<file path="src/rtl/clock_set_ctrl_if.sv">
// Key/tick inputs and display outputs of the time-set controller.
// The master side drives the keys and ticks; the slave side is the controller.
interface clock_set_ctrl_if;
  logic       tick_1hz;
  logic       blink_tick;
  logic       key_mode;
  logic       key_inc;
  logic [3:0] bcd0;
  logic [3:0] bcd1;
  logic [3:0] bcd2;
  logic [3:0] bcd3;
  logic [3:0] bcd4;
  logic [3:0] bcd5;
  logic [1:0] mode;
  logic       day_pulse;

  modport master (
    output tick_1hz, blink_tick, key_mode, key_inc,
    input  bcd0, bcd1, bcd2, bcd3, bcd4, bcd5, mode, day_pulse
  );

  modport slave (
    input  tick_1hz, blink_tick, key_mode, key_inc,
    output bcd0, bcd1, bcd2, bcd3, bcd4, bcd5, mode, day_pulse
  );
endinterface

</file>
<file path="src/rtl/clock_set_ctrl.sv">
// Timekeeping and two-key time-set controller: BCD hh:mm:ss registers advanced
// on a 1 Hz tick, set via mode/inc keys, selected field blinked while editing.
module clock_set_ctrl #(
  parameter logic [3:0] BLANK_CODE = 4'hF
) (
  input logic             clk,
  input logic             cr,
  clock_set_ctrl_if.slave io
);

  typedef enum logic [1:0] {
    RUN   = 2'd0,
    SET_H = 2'd1,
    SET_M = 2'd2,
    SET_S = 2'd3
  } state_t;

  state_t     state;
  state_t     next_state;
  logic [3:0] sec_u, sec_t, min_u, min_t, hr_u, hr_t;
  logic       blink_phase;
  logic       day_pulse_q;
  logic       key_mode_q;
  logic       key_inc_q;

  logic mode_press;
  logic inc_press;
  logic sec_wrap;
  logic min_wrap;
  logic hr_wrap;
  logic blank_h, blank_m, blank_s;

  // A same-cycle mode press swallows the increment.
  assign mode_press = io.key_mode & ~key_mode_q;
  assign inc_press  = io.key_inc & ~key_inc_q & ~mode_press;

  assign sec_wrap = (sec_t == 4'd5) && (sec_u == 4'd9);
  assign min_wrap = (min_t == 4'd5) && (min_u == 4'd9);
  assign hr_wrap  = (hr_t  == 4'd2) && (hr_u  == 4'd3);

  always_comb begin
    next_state = RUN;
    unique case (state)
      RUN:     next_state = SET_H;
      SET_H:   next_state = SET_M;
      SET_M:   next_state = SET_S;
      SET_S:   next_state = RUN;
      default: next_state = RUN;
    endcase
  end

  always_ff @(posedge clk or posedge cr) begin
    if (cr) begin
      state       <= RUN;
      sec_u       <= '0;
      sec_t       <= '0;
      min_u       <= '0;
      min_t       <= '0;
      hr_u        <= '0;
      hr_t        <= '0;
      blink_phase <= 1'b0;
      day_pulse_q <= 1'b0;
      key_mode_q  <= 1'b1;
      key_inc_q   <= 1'b1;
    end else begin
      key_mode_q  <= io.key_mode;
      key_inc_q   <= io.key_inc;
      day_pulse_q <= 1'b0;

      if (mode_press || inc_press)
        blink_phase <= 1'b0;
      else if (io.blink_tick)
        blink_phase <= ~blink_phase;

      if (mode_press)
        state <= next_state;

      // Dispatch on the current state, so a tick on the press leaving SET_S is dropped.
      unique case (state)
        RUN: begin
          if (io.tick_1hz) begin
            if (sec_wrap) begin
              sec_u <= '0;
              sec_t <= '0;
              if (min_wrap) begin
                min_u <= '0;
                min_t <= '0;
                if (hr_wrap) begin
                  hr_u        <= '0;
                  hr_t        <= '0;
                  day_pulse_q <= 1'b1;
                end else if (hr_u == 4'd9) begin
                  hr_u <= '0;
                  hr_t <= hr_t + 4'd1;
                end else begin
                  hr_u <= hr_u + 4'd1;
                end
              end else if (min_u == 4'd9) begin
                min_u <= '0;
                min_t <= min_t + 4'd1;
              end else begin
                min_u <= min_u + 4'd1;
              end
            end else if (sec_u == 4'd9) begin
              sec_u <= '0;
              sec_t <= sec_t + 4'd1;
            end else begin
              sec_u <= sec_u + 4'd1;
            end
          end
        end
        SET_H: begin
          if (inc_press) begin
            if (hr_wrap) begin
              hr_u <= '0;
              hr_t <= '0;
            end else if (hr_u == 4'd9) begin
              hr_u <= '0;
              hr_t <= hr_t + 4'd1;
            end else begin
              hr_u <= hr_u + 4'd1;
            end
          end
        end
        SET_M: begin
          if (inc_press) begin
            if (min_wrap) begin
              min_u <= '0;
              min_t <= '0;
            end else if (min_u == 4'd9) begin
              min_u <= '0;
              min_t <= min_t + 4'd1;
            end else begin
              min_u <= min_u + 4'd1;
            end
          end
        end
        SET_S: begin
          if (inc_press) begin
            sec_u <= '0;
            sec_t <= '0;
          end
        end
        default: ;
      endcase
    end
  end

  assign blank_h = blink_phase && (state == SET_H);
  assign blank_m = blink_phase && (state == SET_M);
  assign blank_s = blink_phase && (state == SET_S);

  always_comb begin
    io.bcd0 = blank_s ? BLANK_CODE : sec_u;
    io.bcd1 = blank_s ? BLANK_CODE : sec_t;
    io.bcd2 = blank_m ? BLANK_CODE : min_u;
    io.bcd3 = blank_m ? BLANK_CODE : min_t;
    io.bcd4 = blank_h ? BLANK_CODE : hr_u;
    io.bcd5 = blank_h ? BLANK_CODE : hr_t;
  end

  assign io.mode      = state;
  assign io.day_pulse = day_pulse_q;

endmodule

</file>
<file path="src/flat_wrapper.sv">
// flat-port wrapper written by rule: the top's interface ports become plain ports
module clock_set_ctrl_flat 
#(
  parameter logic [3:0] BLANK_CODE = 4'hF
)
  (clk, cr, io_tick_1hz, io_blink_tick, io_key_mode, io_key_inc, io_bcd0, io_bcd1, io_bcd2, io_bcd3, io_bcd4, io_bcd5, io_mode, io_day_pulse);
  clock_set_ctrl_if io_i ();
  input logic clk;
  input logic cr;
  input wire logic [$bits(io_i.tick_1hz)-1:0] io_tick_1hz;
  input wire logic [$bits(io_i.blink_tick)-1:0] io_blink_tick;
  input wire logic [$bits(io_i.key_mode)-1:0] io_key_mode;
  input wire logic [$bits(io_i.key_inc)-1:0] io_key_inc;
  output wire logic [$bits(io_i.bcd0)-1:0] io_bcd0;
  output wire logic [$bits(io_i.bcd1)-1:0] io_bcd1;
  output wire logic [$bits(io_i.bcd2)-1:0] io_bcd2;
  output wire logic [$bits(io_i.bcd3)-1:0] io_bcd3;
  output wire logic [$bits(io_i.bcd4)-1:0] io_bcd4;
  output wire logic [$bits(io_i.bcd5)-1:0] io_bcd5;
  output wire logic [$bits(io_i.mode)-1:0] io_mode;
  output wire logic [$bits(io_i.day_pulse)-1:0] io_day_pulse;
  assign io_i.tick_1hz = io_tick_1hz;
  assign io_i.blink_tick = io_blink_tick;
  assign io_i.key_mode = io_key_mode;
  assign io_i.key_inc = io_key_inc;
  assign io_bcd0 = io_i.bcd0;
  assign io_bcd1 = io_i.bcd1;
  assign io_bcd2 = io_i.bcd2;
  assign io_bcd3 = io_i.bcd3;
  assign io_bcd4 = io_i.bcd4;
  assign io_bcd5 = io_i.bcd5;
  assign io_mode = io_i.mode;
  assign io_day_pulse = io_i.day_pulse;
  clock_set_ctrl #(.BLANK_CODE(BLANK_CODE)) u_core (.clk(clk), .cr(cr), .io(io_i));
endmodule
</file>
<file path="config.mk">
export PLATFORM = ihp-sg13g2
export DESIGN_NAME = clock_set_ctrl_flat
export DESIGN_NICKNAME = d
export VERILOG_FILES = /design/src/rtl/clock_set_ctrl_if.sv /design/src/rtl/clock_set_ctrl.sv /design/src/flat_wrapper.sv
export SDC_FILE = /design/constraint.sdc
export NUM_CORES = 1
export LEC_CHECK = 0
export ABC_AREA = 1
export BUFFER_PORTS_ARGS = -buffer_cell sg13g2_buf_2
export CORE_MARGIN = 22
export CORE_UTILIZATION = 55
export CTS_CLUSTER_SIZE = 6
export DETAILED_ROUTE_END_ITERATION = 8
export HOLD_SLACK_MARGIN = 0.1
export PLACE_DENSITY = 0.79
export RECOVER_POWER = 100
export SLEW_MARGIN = 20
export SYNTH_ARGS = -nofsm -noshare
export SYNTH_HDL_FRONTEND = slang
export SYNTH_SLANG_ARGS = --single-unit
</file>
<file path="constraint.sdc">
create_clock -name clk -period 1.5 [get_ports clk]
set_clock_uncertainty 0.15 [all_clocks]
set_input_delay 0.3 -clock clk [delete_from_list [all_inputs] [get_ports clk]]
set_output_delay 0.3 -clock clk [all_outputs]
set_load 0.1 [all_outputs]
</file>
==> metrics.md, run 1 <==
| Metric | Value |
|---|---|
| RSZ-0062 raised after global routing | `yes` |
| Clock sinks | `30` |
| Max-fanout violation count | `0` |
| Pwr dens | `1120 nW/um^2` |
| Fin nets | `296` |
| Crit path DAT | `1.41 ns` |
| Pin count of the biggest net entering global routing | `9` |
| Final Wtd Congestion | `0.496` |
| Maximum VDD drop | `0.00976 V` |
| Internal power | `2390 uW` |
| Rows | `20` |
| Crit Path Max Fanout | `8` |
| Mean post-synth cell area | `13.6 sq um` |
| Residual DRC | `0` |
| CP bufs+invs | `3` |
| Most common cell after layout, fill and taps aside | `nand2_1` |
| Largest stage delay, worst path | `~0.34 ns` |
| Min Clock Period, post-route | `1.47 ns` |
| Metal4 routed WL | `65 microns` |
| I/O pin total | `33` |
| WP depth | `10` |
| CP Launch Point | `io_key_inc` |
| Fin. max-slew vios | `0` |
| Synthesis-stage register bit count | `30` |
| Crit path max-delay family | `simple AND/OR/NAND/NOR gates` |
| Clk pwr share | `0.105` |
| Synth Cell Area | `3220 sq um` |
| Final hold slack | `0.143 ns` |
| Number of diodes | `0` |
| Critical path, cell by cell | `dlygate4sd3_1, buf_1, nand2_1, inv_1, nand2_2, nor2_1, nor2b_1, nor2_2, nand3_1, o21ai_1` |
| Die Span Y | `120 microns` |
| First-pass GRT wire length | `9.28 mm` |
| Warnings from Yosys | `1` |
| Required time of the worst setup path | `1.44 ns` |
| Clock buffer depth | `2` |
| Filler cell count | `310` |
| Status | `complete, no violations` |
| Area grow syn2layout | `23.4%` |
| Setup crit end kind | `register` |
| Worst min path class | `input pin to register` |
| Fin crit share | `0.982` |
| CP Capture Point | `u_core.sec_t[1]` |
| Share of cells above drive strength 1 | `0.237` |
| Via/cell ratio | `5.40` |
| Setup total negative slack | `0 ns` |
| Switching Power | `approximately 2000 uW` |
| ANT nets after route | `0` |
| Comb power frac | `0.527` |
| Reg-to-reg critical path endpoint | `u_core.hr_t[1]` |
| Total gr overflow | `0` |
| Gr usage total | `0.0597` |
| Root buf cell | `buf_4` |
| Dpl hpwl | `roughly 4.4 mm` |
| Drt total wl | `6.00 mm` |
| Worst path slowest cell | `dlygate4sd3_1` |
| WL per Instance | `20.3 microns` |
| Clk pin slew, worst setup/hold paths | `0.04 ns` |
| Critical Path Source Type | `input pin` |
| Metal2 Wirelength | `3.48 mm` |
| Final Hold Fails | `0` |
| Antenna violations before repair | `0` |
| Initial drt markers | `51` |
| H-tree Lvls | `3` |
| Final setup fails | `0` |
| Vias in the first global route | `approximately 1600` |
| Port bufs | `32` |
| Syn Inst Count | `around 240` |
| Reg2Reg Setup Slack | `0.23 ns` |
| Yosys cell types | `24` |
| Post-synthesis sequential area ratio | `0.457` |
| Commonest non-fill, non-tap cells in the layout | `nand2_1, inv_1, dfrbpq_1` |
| Seq pwr share | `0.368` |
| Total CTS buffers | `9` |
| Worst r2r src | `u_core.hr_t[1]` |
| Leak Pwr | `0.136 uW` |
| Initial Util | `0.558` |
| Die W | `between 100 and 150 microns` |
| Mapped Nets | `243` |
| Clock Latency Late Sink | `0.22 ns` |
| Tap cells | `0` |
| DIE AREA | `14500 sq um` |
| Metal3 Wirelength | `~2.4 mm` |
| Slew HR | `0.833` |
| CTS tree | `done` |
| First-pass DRT Iterations | `4` |
| Worst r2r path cells | `9` |
| Tightest Pin Transition | `between 0.4 and 0.5 ns` |
| Crit Path Class | `input pin to register` |
| Max-cap violations | `0` |
| Highest clock rate | `approximately 680 MHz` |
| Core area | `5770 sq um` |
| Sw Ratio | `0.461` |
| Vias | `1592` |
[worst register-to-register path: stages, from the launching register on]
cell	delay (ns)
dfrbpq_1	0.24
inv_1	0.06
nor2_1	0.07
nand2_1	0.06
nor2_1	0.12
inv_1	0.12
nand2_2	0.07
nand3_1	0.16
nand2_1	0.06
nand2_1	0.05
[stage by stage]
| step | setup slack, ns | cell area [sq um] | instances | total power (uW) | utilization |
|---|---|---|---|---|---|
| floorplan | -0.0269 | 3230 | 237 | 3300 | - |
| global placement | 0.190 | 3550 | 274 | 3670 | 0.615 |
| detailed placement | 0.167 | 3550 | 274 | 3710 | 0.615 |
| CTS | 0.0104 | 3800 | 292 | 4220 | 0.658 |
| global route | -0.0510 | 3970 | 295 | 4640 | 0.688 |
| finish | 0.0269 | 3970 | 295 | 4440 | 0.688 |
[metal layers]
metal   share of wire  up-vias  track usage
Metal1              -      878            -
Metal2           0.58      700        0.162
Metal3           0.41       14       0.0866
Metal4          0.011        0            0
Metal5              0        -            0
[worst min path at each step]
| stage | endpoint | slack, ns | from | cells past startpoint |
|---|---|---|---|---|
| final | u_core.sec_u[0] | 0.14 | io_tick_1hz | 3 |
| after global placement | u_core.hr_u[2] | 0.14 | u_core.hr_u[2] | 2 |
| after detailed placement | u_core.hr_u[2] | 0.15 | u_core.hr_u[2] | 2 |
| after global routing | u_core.sec_u[0] | 0.12 | io_tick_1hz | 3 |
| after CTS | u_core.blink_phase | 0.13 | io_blink_tick | 3 |
| after floorplan | u_core.hr_u[2] | 0.13 | u_core.hr_u[2] | 2 |
[cell families (layout without fill, tap and decap cells)]
kind of cell | Yosys count | after routing | synth area share
AO/OA/AOI/OAI | 27 | 27 | 0.0800
XOR/XNOR | 12 | 12 | 0.0541
buffers and inverters | 40 | 98 | 0.0711
flip-flops | 30 | 30 | 0.457
AND/OR/NAND/NOR | 128 | 128 | 0.338
[what timing repair did]
| item | 4_1_cts | 5_1_grt |
|---|---|---|
| gates resized for setup | 8 | 25 |
| endpoints found under the hold margin | 2 | 0 |
| setup buffers | 0 | 3 |
| hold buffers | 2 | 0 |
| pin swaps | 0 | 2 |
| setup endpoints to repair | 16 | 20 |
[layout make-up]
cell class | instances | area (sq um) | area share
clock buffers | 14 | 167 | 0.0421
clock inverters | 2 | 10.9 | 0.00274
inverters | 38 | 216 | 0.0544
multi-input cells | 167 | 1530 | 0.385
flip-flops and latches | 30 | 1470 | 0.371
repair buffers | 44 | 575 | 0.145
[Yosys cell counts]
cell type	number	area, sq um
nor2_1	11	79.8
o21ai_1	14	127
nor4_1	1	10.9
nand3_1	11	99.8
nand2_2	13	142
a21o_1	1	12.7
xnor2_1	10	145
nor3_2	1	16.3
nor2b_2	1	12.7
and3_1	1	12.7
a22oi_1	5	54.2
nor3_1	1	9.07
nand2b_1	6	54.4
buf_2	1	9.07
dfrbpq_1	30	1470
xor2_1	2	29.0
nor2_2	8	87.1
inv_2	3	21.8
nor2b_1	4	36.3
nand2_1	65	472
nand4_1	5	54.4
a21oi_1	7	63.5
inv_1	35	191
buf_1	1	7.26
[registers in the layout, summed over array words and instances (netlist names)]
| register | cells |
|---|---|
| u_core.io.day_pulse | 1 |
| u_core.key_inc_q | 1 |
| u_core.io.mode | 2 |
| u_core.min_u | 4 |
| u_core.min_t | 4 |
| u_core.key_mode_q | 1 |
| u_core.blink_phase | 1 |
| u_core.sec_u | 4 |
| u_core.hr_u | 4 |
| u_core.hr_t | 4 |
| u_core.sec_t | 4 |
[power groups by stage]
stage                     sequential [uW]  clock [uW]  combinational [uW]
after floorplan                      1680           0                1620
after global placement               1630           0                2040
after detailed placement             1640           0                2070
after CTS                            1630         479                2110
after global routing                 1660         516                2470
final                                1630         468                2340
Power figures use the tool's default switching activity.
==> run 2, diff against run 1 <==
==> constraint.sdc (replaced) <==
create_clock -name clk -period 1.5 [get_ports clk]
set_clock_uncertainty 0.15 [all_clocks]
set_input_delay 0 -clock clk [delete_from_list [all_inputs] [get_ports clk]]
set_output_delay 0 -clock clk [all_outputs]
set_load 0.1 [all_outputs]
==> metrics.md, run 2 (synthesized netlist as in run 1, its figures left out) <==
| Metric | Value |
|---|---|
| Status | `complete, no violations (unchanged)` |
| Crit path DAT | `1.29 ns (was 1.41 ns)` |
| Pin count of the biggest net entering global routing | `9 (unchanged)` |
| Vias in the first global route | `1509 (was 1562)` |
| Fin. max-slew vios | `0 (unchanged)` |
| Max-cap violations | `0 (unchanged)` |
| Slew HR | `0.827 (was 0.833)` |
| Crit Path Max Fanout | `7 (was 8)` |
| Metal4 routed WL | `82 microns (was 65 microns)` |
| Critical Path Source Type | `register (was input pin)` |
| Fin crit share | `0.903 (was 0.982)` |
| DIE AREA | `14500 sq um (unchanged)` |
| Total gr overflow | `0 (unchanged)` |
| First-pass DRT Iterations | `4 (unchanged)` |
| RSZ-0062 raised after global routing | `no (was yes)` |
| Most common cell after layout, fill and taps aside | `nand2_1 (unchanged)` |
| Clock sinks | `30 (unchanged)` |
| Pwr dens | `1090 nW/um^2 (was 1120 nW/um^2)` |
| Fin nets | `295 (was 296)` |
| Metal2 Wirelength | `3.19 mm (was 3.48 mm)` |
| Die Span Y | `120 microns (unchanged)` |
| Rows | `20 (unchanged)` |
| Filler cell count | `327 (was 310)` |
| Via/cell ratio | `5.46 (was 5.40)` |
| Initial Util | `0.558 (unchanged)` |
| Largest stage delay, worst path | `0.25 ns (was 0.34 ns)` |
| Share of cells above drive strength 1 | `0.204 (was 0.237)` |
| Final Wtd Congestion | `0.496 (about the same)` |
| Post-CTS Setup Inserts | `0 (unchanged)` |
| Min Clock Period, post-route | `1.35 ns (was 1.47 ns)` |
| I/O pin total | `33 (unchanged)` |
| ANT nets after route | `0 (unchanged)` |
| Number of diodes | `0 (unchanged)` |
| Commonest non-fill, non-tap cells in the layout | `nand2_1, inv_1, dfrbpq_1 (unchanged)` |
| Root buf cell | `buf_4 (unchanged)` |
| Initial drt markers | `43 (was 51)` |
| Tightest Pin Transition | `0.434 ns (was 0.420 ns)` |
| Max-fanout violation count | `0 (unchanged)` |
| H-tree Lvls | `3 (unchanged)` |
| Clock Latency Late Sink | `0.22 ns (about the same)` |
| Setup crit end kind | `register (unchanged)` |
| Final hold slack | `0.157 ns (was 0.143 ns)` |
| Setup total negative slack | `0 ns (unchanged)` |
| Leak Pwr | `0.141 uW (was 0.136 uW)` |
| Metal3 Wirelength | `2.46 mm (was 2.45 mm)` |
| Highest clock rate | `739 MHz (was 679 MHz)` |
| Clock buffer depth | `2 (unchanged)` |
| Top routing layer used | `Metal4 (unchanged)` |
| Drt total wl | `5.73 mm (was 6.00 mm)` |
| Gr usage total | `0.0574 (was 0.0597)` |
| CTS tree | `done (unchanged)` |
| Worst path slowest cell | `dfrbpq_1 (was dlygate4sd3_1)` |
| Clk pin slew, worst setup/hold paths | `0.04 ns (about the same)` |
| Vias | `1579 (was 1592)` |
| Maximum VDD drop | `0.00673 V (was 0.00976 V)` |
| Dpl hpwl | `4.28 mm (was 4.38 mm)` |
| Critical path, cell by cell | `nor2_2, nand2_1, nor2b_1, nor2_2, nand2_1, o21ai_1 (was dlygate4sd3_1, buf_1, nand2_1, inv_1, nand2_2, nor2_1, nor2b_1, nor2_2, nand3_1, o21ai_1)` |
| Required time of the worst setup path | `1.44 ns (about the same)` |
| Worst min path class | `register to register (was input pin to register)` |
| Crit Path Class | `register to register (was input pin to register)` |
| Tap cells | `0 (unchanged)` |
| Total CTS buffers | `9 (unchanged)` |
| Die W | `120 microns (unchanged)` |
| Area grow syn2layout | `16.7% (was 23.4%)` |
| Port bufs | `32 (unchanged)` |
| Residual DRC | `0 (unchanged)` |
| Antenna violations before repair | `0 (unchanged)` |
| Final setup fails | `0 (unchanged)` |
| Core area | `5770 sq um (unchanged)` |
| WL per Instance | `19.8 microns (was 20.3 microns)` |
| First-pass GRT wire length | `8.93 mm (was 9.28 mm)` |
| Final Hold Fails | `0 (unchanged)` |
==> run 2: worst paths after layout <==
| path | from | end | slack, ns | cells after the start |
|---|---|---|---|---|
| worst max-delay path | u_core.io.mode[1] | u_core.hr_u[2] | 0.15 | 6 |
| min in group asynchronous | cr | u_core.sec_u[0] | 0.35 | 3 |
| worst min-delay path | u_core.hr_u[2] | u_core.hr_u[2] | 0.16 | 2 |
| max in group asynchronous | cr | u_core.min_t[1] | 0.45 | 5 |
| worst max register to register | u_core.io.mode[1] | u_core.hr_u[2] | 0.15 | 6 |
| worst min register to register | u_core.hr_u[2] | u_core.hr_u[2] | 0.16 | 2 |
==> run 2: layer usage <==
layer / up-vias / global-route usage
Metal1: 869 / -
Metal2: 694 / 0.151
Metal3: 16 / 0.0871
Metal4: 0 / 0
Metal5: - / 0
==> run 2: critical path, delay by kind of cell, from the launching register on <==
family | cells | cell delay [ns]
compound gates | 1 | 0.13
flops | 1 | 0.25
simple gates | 5 | 0.70
==> run 2: final cells by class <==
type                    count  area (sq um)  area share
multi-input cells         167          1500       0.401
flip-flops and latches     30          1470       0.391
repair buffers             43           426       0.114
inverters                  38           212      0.0565
clock buffers               9           131      0.0348
clock inverters             2          10.9     0.00290
==> run 2: power breakdown <==
group | total (uW) | internal, uW | switching, uW
Clock | 418 | 223 | 195
Combinational | 2050 | 465 | 1580
Sequential | 1620 | 1430 | 183
==> run 2: timing repair <==
item / in CTS / in global routing
resized for setup: 0 / 1
endpoints found under the hold margin: 22 / 1
hold buffers: 6 / 1
endpoints found under the setup margin: 0 / 8
==> run 2: through the flow <==
step                       util  power, uW  setup WS (ns)  cells  area, sq um
after floorplan               -       3290         0.0493    237         3220
after global placement    0.610       3660          0.261    271         3520
after detailed placement  0.610       3680          0.200    271         3520
after CTS                 0.652       4120         0.0853    288         3760
after global routing      0.651       4280         0.0221    289         3750
final                     0.651       4080          0.146    289         3750
==> run 3, diff against run 2 <==
BUFFER_PORTS_ARGS = unset   (was -buffer_cell sg13g2_buf_2)
CAP_MARGIN = 5   (was unset)
DONT_BUFFER_PORTS = 1   (was unset)
PLACE_DENSITY = 0.73   (was 0.79)
clock period = 1.6 ns   (was 1.5 ns; I/O delays follow)
==> metrics.md, run 3 (synthesized netlist as in run 1, its figures left out) <==
| Metric | Value |
|---|---|
| Status | `complete, no violations (unchanged)` |
| Pin count of the biggest net entering global routing | `9 (unchanged)` |
| Reg-to-reg critical path endpoint | `u_core.hr_u[1] (was u_core.hr_u[2])` |
| Pwr dens | `1030 nW/um^2 (was 1090 nW/um^2)` |
| Final setup fails | `0 (unchanged)` |
| Maximum VDD drop | `0.00872 V (was 0.00673 V)` |
| Setup crit end kind | `output port (was register)` |
| Post-CTS sizing | `0 (unchanged)` |
| Setup WS pre-CTS | `0.377 ns (was 0.200 ns)` |
| Via/cell ratio | `5.43 (was 5.46)` |
| Internal power | `1970 uW (was 2120 uW)` |
| Worst min path class | `input pin to register (was register to register)` |
| Area grow syn2layout | `14.7% (was 16.7%)` |
| Clk pin slew, worst setup/hold paths | `0.04 ns (about the same)` |
| Final Wtd Congestion | `0.500 (was 0.496)` |
| I/O pin total | `33 (unchanged)` |
| Vias in the first global route | `1544 (was 1509)` |
| Final hold slack | `0.157 ns (about the same)` |
| Die W | `120 microns (unchanged)` |
| Max-fanout violation count | `0 (unchanged)` |
| Port bufs | `0 (was 32)` |
| Root buf cell | `buf_4 (unchanged)` |
| Worst r2r path cells | `8 (was 6)` |
| Critical Path Source Type | `register (unchanged)` |
| Fin util | `0.640 (was 0.651)` |
| Share of cells above drive strength 1 | `0.158 (was 0.204)` |
| Seq pwr share | `0.399 (was 0.396)` |
| Final Hold Fails | `0 (unchanged)` |
| First-pass GRT wire length | `9.10 mm (was 8.93 mm)` |
| Worst r2r src | `u_core.sec_t[0] (was u_core.io.mode[1])` |
| H-tree Lvls | `3 (unchanged)` |
| Required time of the worst setup path | `1.45 ns (was 1.44 ns)` |
| Number of diodes | `0 (unchanged)` |
| Gr usage total | `0.0571 (was 0.0574)` |
| DIE AREA | `14500 sq um (unchanged)` |
| Max-cap violations | `0 (unchanged)` |
| Min Clock Period, post-route | `1.39 ns` |
| CP Capture Point | `io_bcd4[3] (was u_core.hr_u[2])` |
| Residual DRC | `0 (unchanged)` |
| Die Span Y | `120 microns (unchanged)` |
| Rows | `20 (unchanged)` |
| FF/Latch Area | `1470 sq um (unchanged)` |
| Tightest Pin Transition | `0.453 ns (was 0.434 ns)` |
| Initial drt markers | `73 (was 43)` |
| Reg2Reg Setup Slack | `0.28 ns (was 0.15 ns)` |
| Tap cells | `0 (unchanged)` |
| Sw Ratio | `0.480 (about the same)` |
| Crit path DAT | `1.24 ns (was 1.29 ns)` |
| Clock Latency Late Sink | `0.22 ns (about the same)` |
| Dpl hpwl | `4.25 mm (was 4.28 mm)` |
| Highest clock rate | `721 MHz` |
| Vias | `1548 (was 1579)` |
| Drt total wl | `5.42 mm (was 5.73 mm)` |
| Total gr overflow | `0 (unchanged)` |
| CTS tree | `done (unchanged)` |
| Setup WS post-layout | `0.214 ns (was 0.146 ns)` |
| Core area | `5770 sq um (unchanged)` |
| Setup total negative slack | `0 ns (unchanged)` |
| Slew HR | `0.819 (was 0.827)` |
| Most common cell after layout, fill and taps aside | `nand2_1 (unchanged)` |
| Clk pwr share | `0.101 (was 0.102)` |
| Antenna violations before repair | `0 (unchanged)` |
| Filler cell count | `315 (was 327)` |
| ANT nets after route | `0 (unchanged)` |
| Clock buffer depth | `2 (unchanged)` |
| CP Launch Point | `u_core.io.mode[0] (was u_core.io.mode[1])` |
| Comb power frac | `0.500 (was 0.501)` |
| Total CTS buffers | `9 (unchanged)` |
| Multi-input logic area | `1490 sq um (was 1500 sq um)` |
| Commonest non-fill, non-tap cells in the layout | `nand2_1, inv_1, dfrbpq_1 (unchanged)` |
| Crit Path Max Fanout | `8 (was 7)` |
| Fin. max-slew vios | `0 (unchanged)` |
| Post-CTS Setup Inserts | `0 (unchanged)` |
| Crit Path Class | `register to output port (was register to register)` |
| Leak Pwr | `0.147 uW (was 0.141 uW)` |
| WL per Instance | `19.0 microns (was 19.8 microns)` |
| Fin crit share | `0.866` |
| Switching Power | `1810 uW (was 1960 uW)` |
| Clock sinks | `30 (unchanged)` |
| Initial Util | `0.558 (unchanged)` |
| Fin nets | `291 (was 295)` |
| RSZ-0062 raised after global routing | `no (unchanged)` |
| First-pass DRT Iterations | `4 (unchanged)` |
run 3: cell types whose count changed in the layout (fill, tap and decap cells not counted), moves of 2 or more:
cell	previous run	this run
buf_2	28	19
buf_1	8	13
nor2_2	7	5
nor2_1	12	14
nand2_2	10	8
nand2_1	68	70
run 3: critical path, cell delays in order (launching register included):
cell and delay, ns:
dfrbpq_1 0.25, inv_2 0.07, nor2_2 0.06, nand2_1 0.20, nand2_1 0.08, buf_1 0.35
run 3: metrics by stage:
stage / instance area (sq um) / power, uW / std cells
detailed placement: 3710 / 3720 / 267
floorplan: 3220 / 3090 / 237
global route: 3690 / 3990 / 285
finish: 3690 / 3780 / 285
global placement: 3710 / 3690 / 267
CTS: 3970 / 4120 / 285
run 3: worst min path at each step:
stage                       start                   to  slack (ns)  cells after the start
floorplan              io_key_inc     u_core.key_inc_q        -0.1                      1
global route          io_tick_1hz  u_core.io.day_pulse        0.15                      3
CTS                 io_blink_tick   u_core.blink_phase        0.14                      3
finish                io_tick_1hz  u_core.io.day_pulse        0.16                      3
detailed placement     io_key_inc     u_core.key_inc_q        -0.1                      1
global placement      io_key_mode    u_core.key_mode_q        -0.1                      1
run 3: repair_timing:
action                     4_1_cts  5_1_grt
hold endpoints to repair        40        0
hold buffers                     7        0
setup endpoints to repair        0        0
run 3: final cells by class:
| cell class | instances | area share |
|---|---|---|
| multi-input combinational | 167 | 0.403 |
| inverter | 38 | 0.0575 |
| clock buffer | 9 | 0.0354 |
| clock inverter | 2 | 0.00295 |
| timing repair buffer | 39 | 0.103 |
| sequential | 30 | 0.398 |
run 3: power groups by stage:
stage                     sequential [uW]  clock [uW]  combinational (uW)
final                                1510         382                1890
after floorplan                      1570           0                1520
after detailed placement             1520           0                2190
after global placement               1510           0                2180
after CTS                            1510         393                2210
after global routing                 1530         428                2030
run 3: layer usage:
| metal | up-vias | GRT usage | wire [microns] |
|---|---|---|---|
| Metal1 | 862 | - | - |
| Metal2 | 673 | 0.149 | 2890 |
| Metal4 | 0 | 0 | 110 |
| Metal3 | 13 | 0.0876 | 2420 |
| Metal5 | - | 0 | 0 |
